File: config.mk
export PLATFORM = asap7
export DESIGN_NAME = seq_shifter
export DESIGN_NICKNAME = d
export VERILOG_FILES = /design/src/rtl/shift_pkg.sv /design/src/rtl/shift_step.sv /design/src/rtl/seq_shifter.sv
export SDC_FILE = /design/constraint.sdc
export NUM_CORES = 1
export LEC_CHECK = 0
export ABC_AREA = 1
export BUFFER_PORTS_ARGS = -buffer_cell BUFx2_ASAP7_75t_R
export CAP_MARGIN = 20
export CORE_MARGIN = 1.2
export CORE_UTILIZATION = 59
export CORNER = TC
export DETAILED_ROUTE_END_ITERATION = 10
export PLACE_DENSITY_LB_ADDON = 0.12
export SYNTH_ARGS = -nofsm -noshare
export SYNTH_HDL_FRONTEND = slang
export SYNTH_SLANG_ARGS = --single-unit
File: constraint.sdc
# times in ps, capacitances in fF
create_clock -name clk -period 620 [get_ports clk]
set_clock_uncertainty 15 [all_clocks]
set_input_delay 93 -clock clk [delete_from_list [all_inputs] [get_ports clk]]
set_output_delay 93 -clock clk [all_outputs]
set_load 0.5 [all_outputs]
File: src/rtl/shift_pkg.sv
// Shared encodings for the sequential shifter: operation codes and FSM states.
package shift_pkg;

    typedef enum logic [2:0] {
        OP_LSL = 3'd0,
        OP_LSR = 3'd1,
        OP_ASL = 3'd2,
        OP_ASR = 3'd3,
        OP_ROL = 3'd4,
        OP_ROR = 3'd5
    } op_e;

    typedef enum logic [1:0] {
        ST_IDLE  = 2'd0,
        ST_SHIFT = 2'd1,
        ST_DONE  = 2'd2
    } state_e;

    // Codes 6 and 7 have bit pattern 11x and perform no steps.
    function automatic logic op_reserved(input logic [2:0] op);
        return op[2] & op[1];
    endfunction

endpackage

File: src/rtl/shift_step.sv
// Combinational single-position shift/rotate of one word by the given op.
import shift_pkg::*;

module shift_step #(
    parameter int WIDTH = 4
) (
    input  logic [2:0]       op,
    input  logic [WIDTH-1:0] din,
    output logic [WIDTH-1:0] dout
);

    always_comb begin
        dout = din;
        case (op)
            OP_LSL, OP_ASL: dout = {din[WIDTH-2:0], 1'b0};
            OP_LSR:         dout = {1'b0, din[WIDTH-1:1]};
            OP_ASR:         dout = {din[WIDTH-1], din[WIDTH-1:1]};
            OP_ROL:         dout = {din[WIDTH-2:0], din[WIDTH-1]};
            OP_ROR:         dout = {din[0], din[WIDTH-1:1]};
            default:        dout = din;
        endcase
    end

endmodule

File: src/rtl/seq_shifter.sv
// Multi-cycle shifter: one single-position step per clock, result published on entry to DONE.
import shift_pkg::*;

module seq_shifter #(
    parameter int WIDTH = 4,
    parameter int AMT_W = 2
) (
    input  logic             clk,
    input  logic             rst,
    input  logic             start,
    input  logic [2:0]       op,
    input  logic [AMT_W-1:0] amt,
    input  logic [WIDTH-1:0] data_in,
    output logic             busy,
    output logic             done,
    output logic [WIDTH-1:0] data_out
);

    state_e           state_q, state_d;
    logic [WIDTH-1:0] work_q, work_d;
    logic [2:0]       op_q, op_d;
    logic [AMT_W-1:0] cnt_q, cnt_d;
    logic [WIDTH-1:0] data_out_q, data_out_d;
    logic             busy_q, busy_d;
    logic             done_q, done_d;
    logic [WIDTH-1:0] step_out;

    shift_step #(.WIDTH(WIDTH)) u_step (
        .op   (op_q),
        .din  (work_q),
        .dout (step_out)
    );

    always_comb begin
        state_d    = state_q;
        work_d     = work_q;
        op_d       = op_q;
        cnt_d      = cnt_q;
        data_out_d = data_out_q;
        case (state_q)
            ST_SHIFT: begin
                work_d = step_out;
                cnt_d  = cnt_q - AMT_W'(1);
                if (cnt_q == AMT_W'(1)) begin
                    state_d    = ST_DONE;
                    data_out_d = step_out;
                end
            end
            default: begin
                if (start) begin
                    work_d = data_in;
                    op_d   = op;
                    cnt_d  = amt;
                    // Zero-step requests complete immediately with the operand untouched.
                    if (amt != '0 && !op_reserved(op)) begin
                        state_d = ST_SHIFT;
                    end else begin
                        state_d    = ST_DONE;
                        data_out_d = data_in;
                    end
                end else begin
                    state_d = ST_IDLE;
                end
            end
        endcase
        busy_d = (state_d == ST_SHIFT);
        done_d = (state_d == ST_DONE);
    end

    always_ff @(posedge clk) begin
        if (rst) begin
            state_q    <= ST_IDLE;
            work_q     <= '0;
            op_q       <= '0;
            cnt_q      <= '0;
            data_out_q <= '0;
            busy_q     <= 1'b0;
            done_q     <= 1'b0;
        end else begin
            state_q    <= state_d;
            work_q     <= work_d;
            op_q       <= op_d;
            cnt_q      <= cnt_d;
            data_out_q <= data_out_d;
            busy_q     <= busy_d;
            done_q     <= done_d;
        end
    end

    assign busy     = busy_q;
    assign done     = done_q;
    assign data_out = data_out_q;

endmodule

==> flow_summary.ini, run 1 <==
[run_status]
outcome = finished clean

[finish]
num_antenna_cells = 0
layout.nets = 141
multi_input_area_um2 = 8.296
fillers = 120
drive_above_1_share = 0.3516
area_growth_pct = 15.11
finalNonFillerCells = 162
final_cell_mix = BUFx2 (21), DFFHQNx1 (15), INVx1 (13), NOR2x1 (13), NAND2x1 (13)
fin_area_um2 = 15.99
seqCellArea_um2 = 4.374
layout_commonest_cell = BUFx2

[setup_path]
reg2reg_slack_ps = 338
crit_path_end_kind = register
path_cells = INVx4 > NOR2x2 > NOR2x2 > INVx2 > NAND3x1 > NOR2x1 > NOR2x2
cp_num_buf_inv = 2
critical_path_class = reg -> reg
rr_worst_depth = 7
crit_fanout = 11
r2r-start = state_q[1]
cp_top_family = simple AND/OR/NAND/NOR gates
cp.required_ps = 636
cp.arrival_ps = 298
crit_slowest_cell = DFFHQNx1
cp_common_cell = NOR2x2
r2r_end = data_out[3]
cp-start-kind = register
slowest_delay_ps = 72

[clock_network]
cts_tree = built
cts.path.max_buffers = 2
cts_setup_buffers = 0
cts_root_buf = BUFx2
path_clk_slew_ps = 27
cts_sinks = 15
hold_buffers = 0
clkLatencyLatePin_ps = 43
cts_resized = 0
numCtsBuffers = 3
ctsHtreeMaxLevel = 1

[routing]
drc = 0
post_drt_wl_per_cell_um = 1.457
drt-initial-drc-count = 17
drtAntennaViolNets = 0
drt-total-wl_um = 236
drt-m2-wl_um = 90
num_vias = 966
dr_wl_m4_um = 10
drt_first_pass_iters = 2
vias_per_cell = 5.963
dr_wl_m3_um = 119

[synth]
ys_seq_area_frac = 0.3148
syn_inst = 112
netlist_area_um2 = 13.90
synth-seq-cells = 15
ys_types = 22
syn_area_per_cell_um2 = 0.1241
yosysWarnings = 1
synth_fp_nets = 124

[global_route]
grt_start_max_net_pins = 12
gr-total-overflow = 0
grt_pass1_wl_um = 413
grt_pass1_vias = 964
grt_use_total = 0.06229

[timing]
slew_headroom = 0.7247
fin_crit_ps = 282.3
setup_viol = 0
max_freq_ghz = 3.542
worst_pin_slew_ps = 88.10
hold_viol_final = 0
period_share = 0.4554
rsz0062_at_grt = false
final_max_slew_viol_count = 0
finalSetupTns_ps = 0

[floorplan]
core_area_um2 = 22.06
io_pins = 18
start_util = 0.6299
fp-row-count = 17
die-area_um2 = 52.59
die_w_um = 7.252
die_y_um = 7.252

[pwr]
fin_total_pwr_w = 0.00007325
pwr_density_cell_nw_per_um2 = 4580
p_leak_nw = 11.98
ir_drop_mv = 1.832

[placed_design]
place_inst = 158
portBuffers = 17
dp.final_hpwl_um = 191
place_area_um2 = 15.70
gp_congestion = 0.4732

[min_path]
hp-class = reg -> reg
hold_path_depth = 3
hp-start = data_out[2]
hold_end = data_out[2]

[job]
cap_viol_max_count = 0
## how the worst max path moves through the flow
stage                     from     endpoint  slack (ps)  cells after the start
floorplan           state_q[1]  data_out[1]         386                      7
global placement         start  data_out[1]         343                      6
detailed placement       start  data_out[3]         339                      6
CTS                 state_q[1]  data_out[3]         340                      7
global route        state_q[1]  data_out[3]         325                      7
finish              state_q[1]  data_out[3]         338                      7
## cell families after synthesis
logic type,count (synthesis),share of synthesized area
compound gates,35,0.2896
buf+inv,21,0.08814
flops,15,0.3148
simple gates,41,0.3075
## through the flow
step | setup WS [ps] | hold slack [ps] | utilization
floorplan | 385.8 | 46.53 | -
CTS | 339.6 | 49.69 | 0.7251
detailed placement | 338.9 | 49.87 | 0.7118
global placement | 342.9 | 48.35 | 0.7118
global route | 325.2 | 48.45 | 0.7251
finish | 337.7 | 49.51 | 0.7251
## state kept, by name (all words and copies together), names as in the netlist
register / cells
busy: 1
cnt_q: 2
data_out: 4
op_q: 3
state_q: 1
work_q: 4
## area by class of cell
| cell class | count | area share |
|---|---|---|
| well taps | 34 | 0.06199 |
| repair buffers | 17 | 0.07748 |
| inverters | 16 | 0.05014 |
| multi-input cells | 76 | 0.5187 |
| clock buffers | 4 | 0.01823 |
| flip-flops and latches | 15 | 0.2735 |
## report_power, final
group | internal (W) | switching (W)
sequential | 0.0000322 | 0.00000329
combinational | 0.00000906 | 0.0000131
clock | 0.00000657 | 0.00000903
## worst register-to-register path, delay by kind of cell (launching register included)
kind / cells / stage delay, ps
flops: 1 / 72
buf+inv: 2 / 40
simple gates: 5 / 143
## metal layers
metal | vias up | share of wire | GRT usage
M7 | - | 0 | 0
M6 | 0 | 0 | 0
M5 | 0 | 0.068 | 0.02833
M4 | 15 | 0.042 | 0.01623
M3 | 39 | 0.50 | 0.1263
M2 | 519 | 0.38 | 0.1327
M1 | 393 | - | -
## cells in the mapped netlist
master    count  area, um2
AO21x1        4     0.3499
OAI21x1      11      1.283
NAND3x1       2     0.3208
AND3x1        1    0.08748
NAND2x1      13      1.137
BUFx3         4     0.3499
AND2x2        2     0.1750
INVx1        13     0.5686
AOI211x1      2     0.3499
OAI22x1       2     0.2916
NOR2x1       13      1.137
INVx4         2     0.1750
AOI21x1       5     0.5832
NAND2x2       2     0.2916
NOR2x2        6     0.8748
OR3x1         1    0.08748
INVx2         1    0.05832
OA211x2       3     0.3499
DFFHQNx1     15      4.374
NOR3x1        1     0.1604
OA21x2        8     0.8165
BUFx2         1    0.07290
Power figures use the tool's default switching activity.
==> run 2: changes to the inputs <==
Settings changed: ABC_AREA 1 to 0, CORE_UTILIZATION 59 to 50.
Clock period 620 ps to 257 ps, I/O delays scaled along.
==> run 2 against run 1 <==
Against the previous run: flip-flop and latch count stayed put; sequential power is 140% higher; design area is the same; clock power is 150% higher; first-iteration DRC count is 29% lower; critical path depth down 4; critical endpoint is now done; largest power group unchanged.
==> flow_summary.ini, run 2 <==
[run_status]
outcome = finished clean

[synth]
synth_top_area_frac = 0.3165
ys_top_cells_by_count = DFFHQNx1 (15), INVx1 (15), OA211x2 (12)
yosys-top-cells-area = DFFHQNx1 (32%), OA211x2 (10%), OA21x2 (6.6%)
synth_fa_ha_area_frac = 0
ys_seq_area_frac = 0.3165
synth_simple_gate_area_frac = 0.2025
synth_fp_nets = 122
synth_top_area_cell = DFFHQNx1
synth_comb_area_leader = compound AO/OA/AOI/OAI gates
synth-seq-cells = 15
synth-xor-area-share = 0
netlist_area_um2 = 13.82
synth_compound_area_frac = 0.3618
syn_inst = 110
yosysWarnings = 1
syn_area_per_cell_um2 = 0.1257
synthArstFlopShare = 0
ys_types = 28
ys.flop_type = DFFHQNx1

[floorplan]
io_pins = 18
start_util = 0.5486
die-area_um2 = 58.63
die_w_um = 7.657
core_area_um2 = 25.19
fp-row-count = 18
die_y_um = 7.657

[clock_network]
ctsHtreeMaxLevel = 1
cts_root_buf = BUFx2
clkLatencyLatePin_ps = 44
cts_resized = 0
cts_tree = built
hold_buffers = 0
path_clk_slew_ps = 28
cts_setup_buffers = 0
cts_sinks = 15
cts.path.max_buffers = 2
numCtsBuffers = 3

[finish]
final_cell_mix = BUFx2 (21), INVx1 (15), DFFHQNx1 (15), OA211x2 (12), NAND2x1 (10)
finalNonFillerCells = 166
fillers = 153
layout.nets = 143
area_growth_pct = 15.72
num_antenna_cells = 0
fin_util = 0.6348
drive_above_1_share = 0.5000
layout_commonest_cell = BUFx2

[setup_path]
critical_path_class = reg -> out
cp-start-kind = register
cp.arrival_ps = 192
cp.required_ps = 203
crit_path_end_kind = output pin
reg2reg_slack_ps = 21
r2r-start = op_q[2]
rr_worst_depth = 4
crit_fanout = 10
r2r_end = work_q[1]

[job]
cap_viol_max_count = 0

[min_path]
hold_path_depth = 3
hp-start = rst
hold_end = work_q[3]
hp-class = in -> reg

[timing]
fin_ws_ps = 11.81
rsz0062_at_grt = false
fin_crit_ps = 245.2
finalSetupTns_ps = 0
hold_viol_final = 0
timing.hold.ws_ps = 4.432
slew_headroom = 0.7463
setup_viol = 0
final_max_slew_viol_count = 0
max_freq_ghz = 4.078
worst_pin_slew_ps = 81.18
period_share = 0.9540

[placed_design]
place_ws_ps = 21.40
dp.final_hpwl_um = 208.2
portBuffers = 17
gp_congestion = 0.4881
place_inst = 162

[pwr]
p_leak_nw = 13.38
ir_drop_mv = 4.998
pwr_density_cell_nw_per_um2 = 10800

[routing]
drtAntennaViolNets = 0
num_vias = 1094
drt-initial-drc-count = 12
drt_first_pass_iters = 2
vias_per_cell = 6.590
drt-total-wl_um = 265
drc = 0
post_drt_wl_per_cell_um = 1.596

[global_route]
grt_start_max_net_pins = 14
grt_pass1_wl_um = 446
grt_pass1_vias = 1034
gr-total-overflow = 0
grt_use_total = 0.05962
==> run 2: changes by cell type after synthesis, moves of 3 or more <==
cell and change:
NOR2x1 -12, OA211x2 +9, OAI21x1 -9, NOR2x2 -6, OR2x2 +6, AOI21x1 -5, BUFx3 -4, AO21x1 +3
AO32x1 +3, BUFx6f +3, NAND2x1 -3, OR3x1 +3
==> run 2: layer usage <==
metal  vias up  wire length [um]  GRT usage
M6           0                 0          0
M4          15                20    0.02188
M1         429                 -          -
M2         595               109     0.1314
M5           0                13    0.03037
M3          55               121     0.1090
M7           -                 0          0
==> run 2: per-stage QoR <==
stage          area, um2  power [W]
2_1_floorplan      13.82  0.0001297
6_report           15.99  0.0001727
3_3_place_gp       15.70  0.0001367
4_1_cts            15.99  0.0001730
5_1_grt            15.99  0.0001786
3_5_place_dp       15.70  0.0001369
==> run 2: kinds of logic (layout without fill, tap and decap cells) <==
family          Yosys count  after routing
buf+inv                  23             43
compound gates           41             41
flops                    15             15
simple gates             31             31
==> run 2: worst max path at each step <==
stage | startpoint | endpoint | slack, ps | depth (start not counted)
finish | state_q[1] | done | 12 | 3
global route | state_q[1] | done | 3 | 3
CTS | state_q[1] | done | 11 | 3
detailed placement | state_q[1] | data_out[2] | 21 | 4
global placement | state_q[1] | data_out[2] | 21 | 4
floorplan | busy | data_out[3] | 29 | 5
==> run 2: final cells by class <==
| type | instances | area, um2 | area share |
|---|---|---|---|
| Inverter | 17 | 0.8019 | 0.05014 |
| Clock buffer | 4 | 0.2916 | 0.01823 |
| Tap cell | 36 | 1.050 | 0.06563 |
| Timing Repair Buffer | 22 | 1.677 | 0.1048 |
| Sequential cell | 15 | 4.374 | 0.2735 |
| Multi-Input combinational cell | 72 | 7.800 | 0.4877 |
==> run 2: worst max-delay path, stage by stage (launching register included) <==
cell and delay [ps]:
DFFHQNx1 88, INVx2 16, BUFx3 24, BUFx2 19
==> run 2: power breakdown <==
part | switching [W] | internal [W] | total [W]
combinational | 0.0000225 | 0.0000267 | 0.0000493
clock | 0.0000225 | 0.0000159 | 0.0000383
sequential | 0.00000760 | 0.0000775 | 0.0000851
total | 0.0000526 | 0.000120 | 0.000173
==> run 3: changes to the inputs <==
Settings changed: CORE_ASPECT_RATIO set to 1.5, SLEW_MARGIN set to 25.
==> run 3 against run 2 <==
Against the previous run: sequential share of layout area decreased by 0.34 points; sequential power rose by 0.8%; combinational power is 2% lower; total power decreased by 0.29%; final cell count up 5.4%; maximum frequency grew 0.22%; clock-buffer cell count stayed put; core utilization shrank 1.6 points; worst hold slack improved by 1.0 ps; critical endpoint unchanged; largest cell class unchanged.
==> flow_summary.ini, run 3 (synthesized netlist as in run 2, its figures left out) <==
[timing]
max_freq_ghz = 4.087
hold_viol_final = 0
finalSetupTns_ps = 0
fin_crit_ps = 244.7
worst_pin_slew_ps = 80.19
rsz0062_at_grt = false
slew_headroom = 0.7494
period_share = 0.9519
final_max_slew_viol_count = 0
setup_viol = 0
fin_ws_ps = 12.35

[routing]
dr.max_layer_used = M5
num_vias = 1044
drt-m2-wl_um = 94
drc = 0
dr_wl_m4_um = 19
post_drt_wl_per_cell_um = 1.554
drtAntennaViolNets = 0
drt-total-wl_um = 272
vias_per_cell = 5.966
drt_first_pass_iters = 3
dr_wl_m3_um = 144
drt-initial-drc-count = 17

[finish]
num_antenna_cells = 0
multi_input_area_um2 = 7.800
fillers = 162
seqCellArea_um2 = 4.374
layout_commonest_cell = BUFx2
drive_above_1_share = 0.4961
layout.nets = 142
final_cell_mix = BUFx2 (21), INVx1 (15), DFFHQNx1 (15), OA211x2 (12), NAND2x1 (10)
area_growth_pct = 17.19

[clock_network]
numCtsBuffers = 3
path_clk_slew_ps = 27
clkLatencyLatePin_ps = 44
cts_setup_buffers = 0
cts_resized = 0
cts_root_buf = BUFx2
cts_tree = built
cts.path.max_buffers = 2
hold_buffers = 0
cts_sinks = 15
ctsHtreeMaxLevel = 1

[floorplan]
core_area_um2 = 26.16
die_w_um = 6.692
io_pins = 18
start_util = 0.5284
die_y_um = 8.838
die-area_um2 = 59.14
fp-row-count = 23

[global_route]
grt_pass1_vias = 1017
grt_start_max_net_pins = 14
gr-total-overflow = 0
grt_pass1_wl_um = 454
grt_use_total = 0.06175

[setup_path]
cp-start-kind = register
cp.required_ps = 203
cp.arrival_ps = 191
slowest_delay_ps = 87
crit_slowest_cell = DFFHQNx1
reg2reg_slack_ps = 16
path_cells = INVx2 > BUFx3 > BUFx2
crit_path_end_kind = output pin
critical_path_class = reg -> out
crit_fanout = 9

[pwr]
pwr_density_cell_nw_per_um2 = 10630
ir_drop_mv = 4.276
p_leak_nw = 13.23

[placed_design]
place_ws_ps = 21.76
portBuffers = 17
dp.final_hpwl_um = 221.9
gp_congestion = 0.4716

[job]
cap_viol_max_count = 0

[min_path]
hp-class = in -> reg

[run_status]
outcome = finished clean
==> run 3: cell count changes in the layout (fill, tap and decap cells not counted) <==
| cell | before | now |
|---|---|---|
| BUFx3 | 5 | 4 |
==> run 3: metal layers <==
| layer | up-vias | global-route usage |
|---|---|---|
| M1 | 427 | - |
| M7 | - | 0 |
| M6 | 0 | 0 |
| M3 | 57 | 0.1255 |
| M5 | 0 | 0.03290 |
| M4 | 17 | 0.01770 |
| M2 | 543 | 0.1240 |
==> run 3: worst paths after layout <==
check                                start   endpoint  cells past startpoint
worst min-delay path                   rst  work_q[3]                      3
worst max register to register  state_q[1]  work_q[2]                      4
worst max-delay path            state_q[1]       done                      3
worst min register to register   work_q[3]  work_q[3]                      2
==> run 3: report_power, final <==
group          internal [W]  total (W)  switching, W
registers         0.0000775  0.0000858    0.00000825
logic             0.0000263  0.0000481     0.0000218
clock network     0.0000159  0.0000383     0.0000224
==> run 3: area by class of cell <==
cell class	count	area share
sequential	15	0.2700
tap	46	0.08281
clock buffer	4	0.01800
inverter	17	0.04950
multi-input combinational	72	0.4815
timing repair buffer	21	0.09811
==> run 3: stage by stage <==
stage	cells	instance area, um2	util	total power [W]	hold WS [ps]
detailed placement	171	15.91	0.6081	0.0001365	54.34
finish	175	16.20	0.6193	0.0001722	5.439
global route	175	16.20	0.6193	0.0001781	4.275
global placement	171	15.91	0.6081	0.0001361	52.89
floorplan	110	13.82	-	0.0001297	33.77
CTS	175	16.20	0.6193	0.0001724	4.451
==> run 3: worst max-delay path: cells and delay by family (launching register included) <==
kind	cells	cell delay [ps]
buf+inv	3	59
flops	1	87
